File: src/rtl/imageline_pkg.sv
// Shared constants for the Nios imageline bridge: register map, status word
// bit positions and the data-port read FSM states.
package imageline_pkg;

    localparam int ADDR_DATA     = 0;
    localparam int ADDR_CTRL     = 1;
    localparam int ADDR_FIFO     = 2;
    localparam int ADDR_CFG_BASE = 4;

    localparam int ST_LEVEL_LSB = 16;
    localparam int ST_OVF       = 7;
    localparam int ST_EMPTY     = 6;
    localparam int ST_FULL      = 5;
    localparam int ST_STATE_LSB = 2;
    localparam int ST_WR_SRC    = 1;
    localparam int ST_RD_SRC    = 0;

    typedef enum logic [1:0] {IDLE, ISSUE, WAIT, DONE} rd_state_e;

endpackage

File: src/rtl/imageline_wr_fifo.sv
// Write-side buffer between the Avalon data port and the SDRAM write lanes.
// Pointers carry one extra wrap bit so full and empty are distinguishable.
module imageline_wr_fifo #(
    parameter int WIDTH = 32,
    parameter int DEPTH = 8
) (
    input  logic                     Clock,
    input  logic                     Resetn,
    input  logic                     push,
    input  logic                     pop,
    input  logic                     flush,
    input  logic                     ovf_in,
    input  logic                     ovf_clr,
    input  logic [WIDTH-1:0]         wdata,
    output logic [WIDTH-1:0]         rdata,
    output logic                     full,
    output logic                     empty,
    output logic [$clog2(DEPTH):0]   level,
    output logic                     overflow,
    output logic                     popped
);
    localparam int AW = $clog2(DEPTH);
    localparam logic [AW:0] PTR_ONE = 1;

    logic [AW:0]      wptr_q, wptr_d, rptr_q, rptr_d;
    logic [WIDTH-1:0] mem_q [DEPTH];
    logic [WIDTH-1:0] mem_d [DEPTH];
    logic             ovf_q, ovf_d;
    logic             do_push, do_pop;

    assign level    = wptr_q - rptr_q;
    assign empty    = (wptr_q == rptr_q);
    assign full     = (wptr_q[AW] != rptr_q[AW]) && (wptr_q[AW-1:0] == rptr_q[AW-1:0]);
    // Full is judged on the registered pointers, so a pop never frees a slot
    // for a push in the same cycle.
    assign do_push  = push & ~full;
    assign do_pop   = pop & ~empty & ~flush;
    assign popped   = do_pop;
    assign rdata    = mem_q[rptr_q[AW-1:0]];
    assign overflow = ovf_q;

    always_comb begin
        wptr_d = wptr_q;
        rptr_d = rptr_q;
        mem_d  = mem_q;
        ovf_d  = ovf_q;
        if (flush) begin
            wptr_d = '0;
            rptr_d = '0;
        end else begin
            if (do_push) begin
                mem_d[wptr_q[AW-1:0]] = wdata;
                wptr_d = wptr_q + PTR_ONE;
            end
            if (do_pop) begin
                rptr_d = rptr_q + PTR_ONE;
            end
        end
        if (ovf_clr) ovf_d = 1'b0;
        if (ovf_in)  ovf_d = 1'b1;
    end

    always_ff @(posedge Clock or negedge Resetn) begin
        if (!Resetn) begin
            wptr_q <= '0;
            rptr_q <= '0;
            ovf_q  <= 1'b0;
            for (int i = 0; i < DEPTH; i++) mem_q[i] <= '0;
        end else begin
            wptr_q <= wptr_d;
            rptr_q <= rptr_d;
            ovf_q  <= ovf_d;
            mem_q  <= mem_d;
        end
    end

endmodule

File: src/rtl/nios_imageline_bridge.sv
// Avalon-MM slave joining the Nios data bus to the SDRAM and filter pipeline.
// Build with IMAGELINE_CFG_READBACK_EN defined to make config registers readable.
module nios_imageline_bridge
    import imageline_pkg::*;
#(
    parameter int DATA_W     = 16,
    parameter int NUM_CFG    = 4,
    parameter int FIFO_DEPTH = 8,
    parameter int ADDR_W     = 11
) (
    input  logic                  Clock,
    input  logic                  Resetn,
    input  logic [ADDR_W-1:0]     address,
    input  logic                  chipselect,
    input  logic                  read,
    input  logic                  write,
    input  logic [31:0]           writedata,
    output logic [31:0]           readdata,
    output logic                  waitrequest,
    output logic                  SDRAM_wren,
    input  logic                  SDRAM_wr_ready,
    output logic [DATA_W-1:0]     SDRAM_wr_data_1,
    output logic [DATA_W-1:0]     SDRAM_wr_data_2,
    output logic                  SDRAM_rden,
    input  logic                  SDRAM_rd_valid,
    input  logic [DATA_W-1:0]     SDRAM_rd_data_1,
    input  logic [DATA_W-1:0]     SDRAM_rd_data_2,
    output logic                  SDRAM_wr_src,
    output logic                  SDRAM_rd_src,
    output logic [2:0]            State_reload,
    input  logic [2:0]            State_read,
    output logic [NUM_CFG*32-1:0] Filter_config,
    output logic [1:0]            dbg_rd_state
);
    localparam int LVL_W = $clog2(FIFO_DEPTH) + 1;

    rd_state_e            state_q, state_d;
    logic                 rden_q, rden_d, ack_q, ack_d, abandon_q, abandon_d;
    logic [31:0]          rdata_q, rdata_d;
    logic [2:0]           reload_q, reload_d;
    logic                 wr_src_q, wr_src_d, rd_src_q, rd_src_d;
    logic [NUM_CFG*32-1:0] cfg_q, cfg_d;

    logic                 req, is_data, is_ctrl, is_fifo, is_cfg;
    logic [ADDR_W-1:0]    cfg_off;
    logic                 fifo_push, fifo_flush, fifo_ovf_clr, fifo_full, fifo_empty;
    logic                 fifo_ovf, fifo_popped;
    logic [2*DATA_W-1:0]  fifo_head;
    logic [LVL_W-1:0]     fifo_level;
    logic [31:0]          status, cfg_rd;

    imageline_wr_fifo #(.WIDTH(2*DATA_W), .DEPTH(FIFO_DEPTH)) u_wr_fifo (
        .Clock    (Clock),
        .Resetn   (Resetn),
        .push     (fifo_push),
        .pop      (SDRAM_wr_ready),
        .flush    (fifo_flush),
        // Bus pushes wait for space, so this bridge itself never overruns.
        .ovf_in   (1'b0),
        .ovf_clr  (fifo_ovf_clr),
        .wdata    (writedata[2*DATA_W-1:0]),
        .rdata    (fifo_head),
        .full     (fifo_full),
        .empty    (fifo_empty),
        .level    (fifo_level),
        .overflow (fifo_ovf),
        .popped   (fifo_popped)
    );

    // Handshake: waitrequest is high for every cycle of a selected access
    // except the single registered ack cycle; a new request is only taken
    // while the read FSM is idle and no ack is being presented.
    assign waitrequest = chipselect & ~ack_q;
    assign req         = chipselect & ~ack_q & (state_q == IDLE);

    assign is_data = (address == ADDR_W'(ADDR_DATA));
    assign is_ctrl = (address == ADDR_W'(ADDR_CTRL));
    assign is_fifo = (address == ADDR_W'(ADDR_FIFO));
    assign is_cfg  = (address >= ADDR_W'(ADDR_CFG_BASE)) &&
                     (address <  ADDR_W'(ADDR_CFG_BASE + NUM_CFG));
    assign cfg_off = address - ADDR_W'(ADDR_CFG_BASE);

    always_comb begin
        status = '0;
        status[ST_LEVEL_LSB +: LVL_W] = fifo_level;
        status[ST_OVF]                = fifo_ovf;
        status[ST_EMPTY]              = fifo_empty;
        status[ST_FULL]               = fifo_full;
        status[ST_STATE_LSB +: 3]     = State_read;
        status[ST_WR_SRC]             = wr_src_q;
        status[ST_RD_SRC]             = rd_src_q;
    end

`ifdef IMAGELINE_CFG_READBACK_EN
    always_comb begin
        cfg_rd = '0;
        for (int k = 0; k < NUM_CFG; k++) begin
            if (cfg_off == ADDR_W'(k)) cfg_rd = cfg_q[k*32 +: 32];
        end
    end
`else
    assign cfg_rd = '0;
`endif

    always_comb begin
        state_d      = state_q;
        rden_d       = 1'b0;
        ack_d        = 1'b0;
        abandon_d    = abandon_q;
        rdata_d      = rdata_q;
        reload_d     = reload_q;
        wr_src_d     = wr_src_q;
        rd_src_d     = rd_src_q;
        cfg_d        = cfg_q;
        fifo_push    = 1'b0;
        fifo_flush   = 1'b0;
        fifo_ovf_clr = 1'b0;

        // A read whose chipselect drops still runs to IDLE but is never acked.
        case (state_q)
            IDLE: begin
                abandon_d = 1'b0;
                if (req && read && is_data) begin
                    state_d = ISSUE;
                    rden_d  = 1'b1;
                end
            end
            ISSUE: begin
                state_d = WAIT;
                if (!chipselect) abandon_d = 1'b1;
            end
            WAIT: begin
                if (!chipselect) abandon_d = 1'b1;
                if (SDRAM_rd_valid) begin
                    state_d = DONE;
                    if (chipselect && !abandon_q) begin
                        ack_d   = 1'b1;
                        rdata_d = 32'({SDRAM_rd_data_1, SDRAM_rd_data_2});
                    end
                end
            end
            DONE:    state_d = IDLE;
            default: state_d = IDLE;
        endcase

        if (req && write) begin
            if (is_data) begin
                fifo_push = ~fifo_full;
                ack_d     = ~fifo_full;
            end else begin
                ack_d = 1'b1;
                if (is_ctrl) begin
                    reload_d = writedata[4:2];
                    wr_src_d = writedata[1];
                    rd_src_d = writedata[0];
                end
                if (is_fifo) begin
                    fifo_flush   = writedata[0];
                    fifo_ovf_clr = writedata[1];
                end
                for (int k = 0; k < NUM_CFG; k++) begin
                    if (is_cfg && cfg_off == ADDR_W'(k)) cfg_d[k*32 +: 32] = writedata;
                end
            end
        end

        if (req && read && !is_data) begin
            ack_d = 1'b1;
            if (is_ctrl || is_fifo) rdata_d = status;
            else if (is_cfg)        rdata_d = cfg_rd;
            else                    rdata_d = '0;
        end
    end

    always_ff @(posedge Clock or negedge Resetn) begin
        if (!Resetn) begin
            state_q   <= IDLE;
            rden_q    <= 1'b0;
            ack_q     <= 1'b0;
            abandon_q <= 1'b0;
            rdata_q   <= '0;
            reload_q  <= '0;
            wr_src_q  <= 1'b0;
            rd_src_q  <= 1'b0;
            cfg_q     <= '0;
        end else begin
            state_q   <= state_d;
            rden_q    <= rden_d;
            ack_q     <= ack_d;
            abandon_q <= abandon_d;
            rdata_q   <= rdata_d;
            reload_q  <= reload_d;
            wr_src_q  <= wr_src_d;
            rd_src_q  <= rd_src_d;
            cfg_q     <= cfg_d;
        end
    end

    assign readdata        = rdata_q;
    assign SDRAM_rden      = rden_q;
    assign SDRAM_wren      = fifo_popped;
    assign SDRAM_wr_data_1 = fifo_popped ? fifo_head[2*DATA_W-1:DATA_W] : '0;
    assign SDRAM_wr_data_2 = fifo_popped ? fifo_head[DATA_W-1:0] : '0;
    assign SDRAM_wr_src    = wr_src_q;
    assign SDRAM_rd_src    = rd_src_q;
    assign State_reload    = reload_q;
    assign Filter_config   = cfg_q;
    assign dbg_rd_state    = state_q;

endmodule
File: config.mk
export PLATFORM = ihp-sg13g2
export DESIGN_NAME = nios_imageline_bridge
export DESIGN_NICKNAME = d
export VERILOG_FILES = /design/src/rtl/imageline_pkg.sv /design/src/rtl/imageline_wr_fifo.sv /design/src/rtl/nios_imageline_bridge.sv
export SDC_FILE = /design/constraint.sdc
export NUM_CORES = 1
export LEC_CHECK = 0
export ABC_AREA = 1
export ABC_CLOCK_PERIOD_IN_PS = 1700
export BUFFER_PORTS_ARGS = -buffer_cell sg13g2_buf_1
export CAP_MARGIN = 20
export CORE_ASPECT_RATIO = 1.1
export CORE_MARGIN = 20
export CORE_UTILIZATION = 30
export CTS_CLUSTER_SIZE = 8
export DETAILED_ROUTE_END_ITERATION = 8
export HOLD_SLACK_MARGIN = 0.12
export PLACE_DENSITY = 0.44
export SKIP_LAST_GASP = 1
export SLEW_MARGIN = 20
export SYNTH_ARGS = -nofsm -noshare
export SYNTH_HDL_FRONTEND = slang
export SYNTH_SLANG_ARGS = --single-unit
File: constraint.sdc
create_clock -name Clock -period 1.7 [get_ports Clock]
set_clock_uncertainty 0.2 [all_clocks]
set_input_delay 0.085 -clock Clock [delete_from_list [all_inputs] [get_ports Clock]]
set_output_delay 0.085 -clock Clock [all_outputs]
set_load 0.02 [all_outputs]
* Yosys cells after proc, flatten, opt, wreduce, memory -nomap -nowiden
Cells that the tools add are included.
Word-level totals: register bits 434, bits in latches 0, bits in writable memories 0, memory bits (read-only) 0, input bits 85, logic and storage cells 126, memories 0
Cells by class: $add $sub $neg 4, $mul 0, divide/modulo/power cells 0, $lt $le $gt $ge 5, equal/unequal tests 14, shift-type cells 0, muxes and demuxes 35, bitwise logic cells 12, reduce and logical (&&, ||, !) cells 34
Operators with widths (count):
- $bwmux 256 | 1
- $mux 32 | 7
- $bmux 32 s3 | 1
- $demux 32 s3 | 1
- $eq 11x2->1 const B | 3
- $mux 16 | 2
- $eq 11x1->1 const B | 2
- $logic_not 11->1 | 2
- $mux 20 | 1
- $reduce_and 3->1 | 6
- $mux 4 | 4
- $mux 1 | 14
- $logic_and 1x1->1 | 12
- $reduce_bool 2->1 | 6
- $ge 11x3->1 const B | 1
- $lt 11x4->1 const B | 1
- $sub 11x3->11 const B | 1
- $add 4x1->4 const B | 2
- $ge 4x4->1 const B | 2
- $not 3->4 | 2
- $pmux 2 s4 | 1
- $reduce_and 2->1 | 3
- $and 1x1->1 | 5
- $not 1->1 | 5
- other kinds (15) | 19

* Longest topological paths before layout
word-level depth 9, gate-level depth with buffers 14, mapped depth without buffers 10

* Hierarchy
Synthesis repeated with hierarchy kept, for this count alone.
Unflattened totals: cells, all modules 2572, area total of the unflattened synthesis 39065.3 µm²
Modules (own cells, without submodules):
- imageline_wr_fifo | times used 1, cells an instance 1706, area an instance 25190.6 µm², sequential area each 12982.0 µm²
- nios_imageline_bridge | times used 1, cells an instance 866, area an instance 13874.7 µm², sequential area each 8328.1 µm²

* Worst setup path after synthesis
No wires, ideal clock.
kind register to register, start point reg state_q[0] (netlist: dbg_rd_state[0]), end point reg u_wr_fifo.mem_q[1] (netlist name), data arrival time 1.144 ns, data required time 1.372 ns, slack 0.227 ns, cell stages (with the launch flop) 11, clock period less this slack 1.473 ns, path through dfrbpq_1 -> nor2_2 -> nand3_1 -> inv_4 -> nand2_2 -> nor2_2 -> nand3_1 -> buf_2 -> buf_8 -> buf_8 -> o21ai_1
Between the ends: word-level cells in the longest chain between the ends 6, elaborated cells on any way between the ends 8, those cells by class 2 x mux; 3 x bitwise; 3 x reduce/logical
Ends and longest elaborated chain:
- from (decl) | line nios_imageline_bridge.sv:37 | rd_state_e state_q, state_d;
- from (signal assigned) | line nios_imageline_bridge.sv:187 | state_q <= state_d;
- $logic_not 2->1 (*) | line nios_imageline_bridge.sv:74 | assign req = chipselect & ~ack_q & (state_q == IDLE);
- $and 1x1->1 (*) | line nios_imageline_bridge.sv:74
- $logic_and 1x1->1 (*) | line nios_imageline_bridge.sv:146 | if (req && write) begin
- $mux 1 | line nios_imageline_bridge.sv:146
- $and 1x1->1 / $not 1->1 (equally long branches)
- $reduce_and 2->1 (no source line) (*)
- to (signal assigned) | line imageline_wr_fifo.sv:73 | mem_q <= mem_d;
- to (decl) | line imageline_wr_fifo.sv:26 | logic [WIDTH-1:0] mem_q [DEPTH];
Mark *: on every way between the ends. The rest lies on a longest branch, timed or not. A chain may end at the register's enable or synchronous reset.

* Final worst setup path
start point in address[3], end point reg u_wr_fifo.mem_q[208] (netlist name)
Between the ends: word-level cells in the longest chain between the ends 6, elaborated cells on any way between the ends 10, those cells by class 1 x eq/ne; 5 x mux; 2 x bitwise; 2 x reduce/logical
Ends and longest elaborated chain:
- from (decl) | line nios_imageline_bridge.sv:13 | input logic [ADDR_W-1:0] address,
- $eq 11x2->1 | line nios_imageline_bridge.sv:78 | assign is_fifo = (address == ADDR_W'(ADDR_FIFO));
- $mux 1 | line nios_imageline_bridge.sv:157 | if (is_fifo) begin
- $mux 1 | line nios_imageline_bridge.sv:147 | if (is_data) begin
- $mux 1 | line nios_imageline_bridge.sv:146
- $not 1->1 (no source line)
- $reduce_and 2->1 (no source line) (*)
Marks and branches as above.

==> summary.md <==
| Metric | Value |
|---|---|
| Final setup margin | `-291.3 ps` |
| Detail Placement HPWL | `75080 um` |
| VDD IR max | `19.27 mV` |
| Fmax | `502.2 MHz` |
| Vias | `19280` |
| Mapped Area | `35490 um^2` |
| YS warnings | `1` |
| Commonest non-fill, non-tap cell in the layout | `dlygate4sd3_1` |
| Drt drc | `0` |
| Syn_nets | `2157` |
| Vias/cell | `5.866` |
| Layout cell share with drive strength beyond 1 | `12.69%` |
| Initial antenna violation count | `1` |
| Max-fanout violation count | `0` |
| Cells after synthesis | `2072` |
| Clock-pin slew on the worst setup and hold paths | `30 ps` |
| Slew Viols, Final | `0` |
| Final design utilization | `46.13%` |
| Number of I/O pins | `287` |
| Req. time, crit path | `1660 ps` |
| Root Buffer | `buf_16` |
| Worst path arrival time | `1950 ps` |
| Vias in the first global route | `20570` |
| 1st-iter DRT viols | `849` |
| Busiest grt layer | `Metal2` |
| Final Critical Period | `1991 ps` |
| First-pass GRT wire length | `157000 um` |
| Syn Area/Cell | `17.13 um^2` |
| Max-Cap Viols | `0` |
| P_leak | `4350 nW` |
| Top FF cell, synth | `dfrbpq_1` |
| Worst-margin pin slew | `433.2 ps` |
| ANT cells | `0` |
| Failing checks | `negative setup slack` |
| GRT Total Usage | `9.250%` |
| Post-Route WL | `106200 um` |
| Netlist cell types | `32` |
| Pre-CTS setup slack | `-189.5 ps` |
| Slew margin rel. | `82.72%` |
| Gpl congestion | `0.5552` |
| CTS Buf Count | `64` |
| Tap Cells | `0` |
| Die extent in y | `400.7 um` |
| Layout area overhead | `51.20%` |
| Core area | `116300 um^2` |
| Core Rows | `94` |
| Hold Vio Cnt, Final | `0` |
| Outcome | `finished with violations` |
| Most frequent cells in the layout | `dlygate4sd3_1, buf_1, nand2_1` |
| Die W | `367.9 um` |
| Drt wl/cell | `32.32 um` |
| Pwr Density | `544.5 nW/um^2` |
| Grt Metal3 use | `15.65%` |
| GR Overflow Total | `0` |
| Worst hold path type | `reg -> reg` |
| RSZ-0062 raised after global routing | `yes` |
| Largest net degree at the start of global routing | `9` |
| Sequential area share after synthesis | `59.91%` |
| Initial Utilization | `30.51%` |
| Crit-path max FO | `8` |
| H-tree depth | `3` |
| Final setup fails | `340` |
| DIE AREA | `147400 um^2` |
| Clk Latency, worst-skew pair | `300 ps` |
| GRT Metal2 Usage | `21.83%` |
| Metal4 GRT Util | `0.1149%` |
| Port Buffers | `286` |
| Clk sink count | `434` |
| Clk buf depth | `3` |
| Detailed Routing Iterations Pass 1 | `5` |
| Nets | `3372` |
| CP endpoint kind | `flip-flop` |
| TritonCTS clock tree | `done` |
| Synthesis-stage register bit count | `434` |
| Final period util | `117.1%` |
| DRT antenna net count | `0` |
| Critical path type | `in -> reg` |
| Startpoint types | `primary input` |
-- power by group --
part	switching, mW	total, mW	internal [mW]
Combinational	3.20	5.78	2.58
Clock	3.14	8.78	5.64
Sequential	0.160	14.7	14.5
-- final timing paths --
path                            slack (ps)  cells after the start                start                   end
worst max-delay path                  -290                     13           address[3]  u_wr_fifo.mem_q[208]
worst min-delay path                   110                      2  u_wr_fifo.mem_q[46]   u_wr_fifo.mem_q[46]
worst max register to register        -240                     19  u_wr_fifo.wptr_q[3]          readdata[19]
worst min register to register         110                      2  u_wr_fifo.mem_q[46]   u_wr_fifo.mem_q[46]
max in group asynchronous              560                      5               Resetn   u_wr_fifo.mem_q[58]
min in group asynchronous              230                      2               Resetn     Filter_config[39]
-- per-stage QoR --
step | power (mW) | area, um^2 | std cells | hold slack (ps) | TNS, ps
after global placement | 19.11 | 39820 | 2607 | 53.28 | -8168
after floorplan | 16.89 | 35490 | 2072 | -17.99 | 0
final | 29.22 | 53660 | 3287 | 109.7 | -59490
after global routing | 30.21 | 53660 | 3287 | 132.8 | -86600
after detailed placement | 19.11 | 39830 | 2608 | 50.58 | -10410
after CTS | 29.13 | 53120 | 3269 | 120.3 | -38640
-- registers in the layout, indices dropped and copies added (netlist names) --
name,cells
SDRAM_rd_src,1
abandon_q,1
SDRAM_wr_src,1
SDRAM_rden,1
u_wr_fifo.rptr_q,4
readdata,32
State_reload,3
ack_q,1
u_wr_fifo.wptr_q,4
Filter_config,128
u_wr_fifo.mem_q,256
dbg_rd_state,2
-- metal layers --
metal / up-vias / routed length (um)
Metal5: - / 0
Metal2: 9207 / 54300
Metal3: 306 / 50120
Metal1: 9770 / -
Metal4: 0 / 1815
-- cell usage after synthesis, drive strengths merged (23+ instances only) --
| library cell | number | area share, % |
|---|---|---|
| a21o | 28 | 1.0 |
| a21oi | 48 | 1.2 |
| a221oi | 23 | 0.94 |
| a22oi | 29 | 0.89 |
| buf | 162 | 4.7 |
| dfrbpq | 434 | 60 |
| inv | 130 | 2.1 |
| nand2 | 520 | 11 |
| nand2b | 37 | 0.96 |
| nand3 | 32 | 0.82 |
| nand4 | 65 | 2.0 |
| nor2 | 30 | 0.70 |
| nor2b | 64 | 1.6 |
| nor3 | 28 | 0.74 |
| nor4 | 27 | 0.83 |
| o21ai | 399 | 10 |
-- cell families (layout without fill, tap and decap cells) --
group | after synthesis | in the layout | share of synthesized area [%]
flops | 434 | 434 | 59.91
simple gates | 807 | 807 | 18.50
xor+xnor | 7 | 7 | 0.2863
buf+inv | 292 | 1507 | 6.790
mux | 5 | 5 | 0.2556
compound gates | 527 | 527 | 14.26
-- critical path: stages --
cell,delay [ps]
buf_1,50
dlygate4sd3_1,380
nor2_1,90
nand2_2,70
inv_2,30
dlygate4sd3_1,410
nand2_2,90
nor2_2,160
nand3_1,150
buf_1,120
buf_8,90
buf_2,120
o21ai_1,100
-- area by class of cell --
| class | instances | area [um^2] |
|---|---|---|
| fillers | 6848 | 62660 |
| flip-flops and latches | 434 | 21280 |
| repair buffers | 1311 | 16560 |
| multi-input cells | 1346 | 12080 |
| clock buffers | 66 | 2994 |
| inverters | 130 | 751.2 |
-- what timing repair did --
| item | CTS | global route |
|---|---|---|
| setup buffers | 71 | 37 |
| resized for setup | 195 | 76 |
| pin swaps | 24 | 28 |
| hold buffers | 527 | 1 |
| gates cloned | 0 | 0 |
| endpoints found under the setup margin | 199 | 454 |
| hold endpoints to repair | 431 | 11 |
Power figures use the tool's default switching activity.
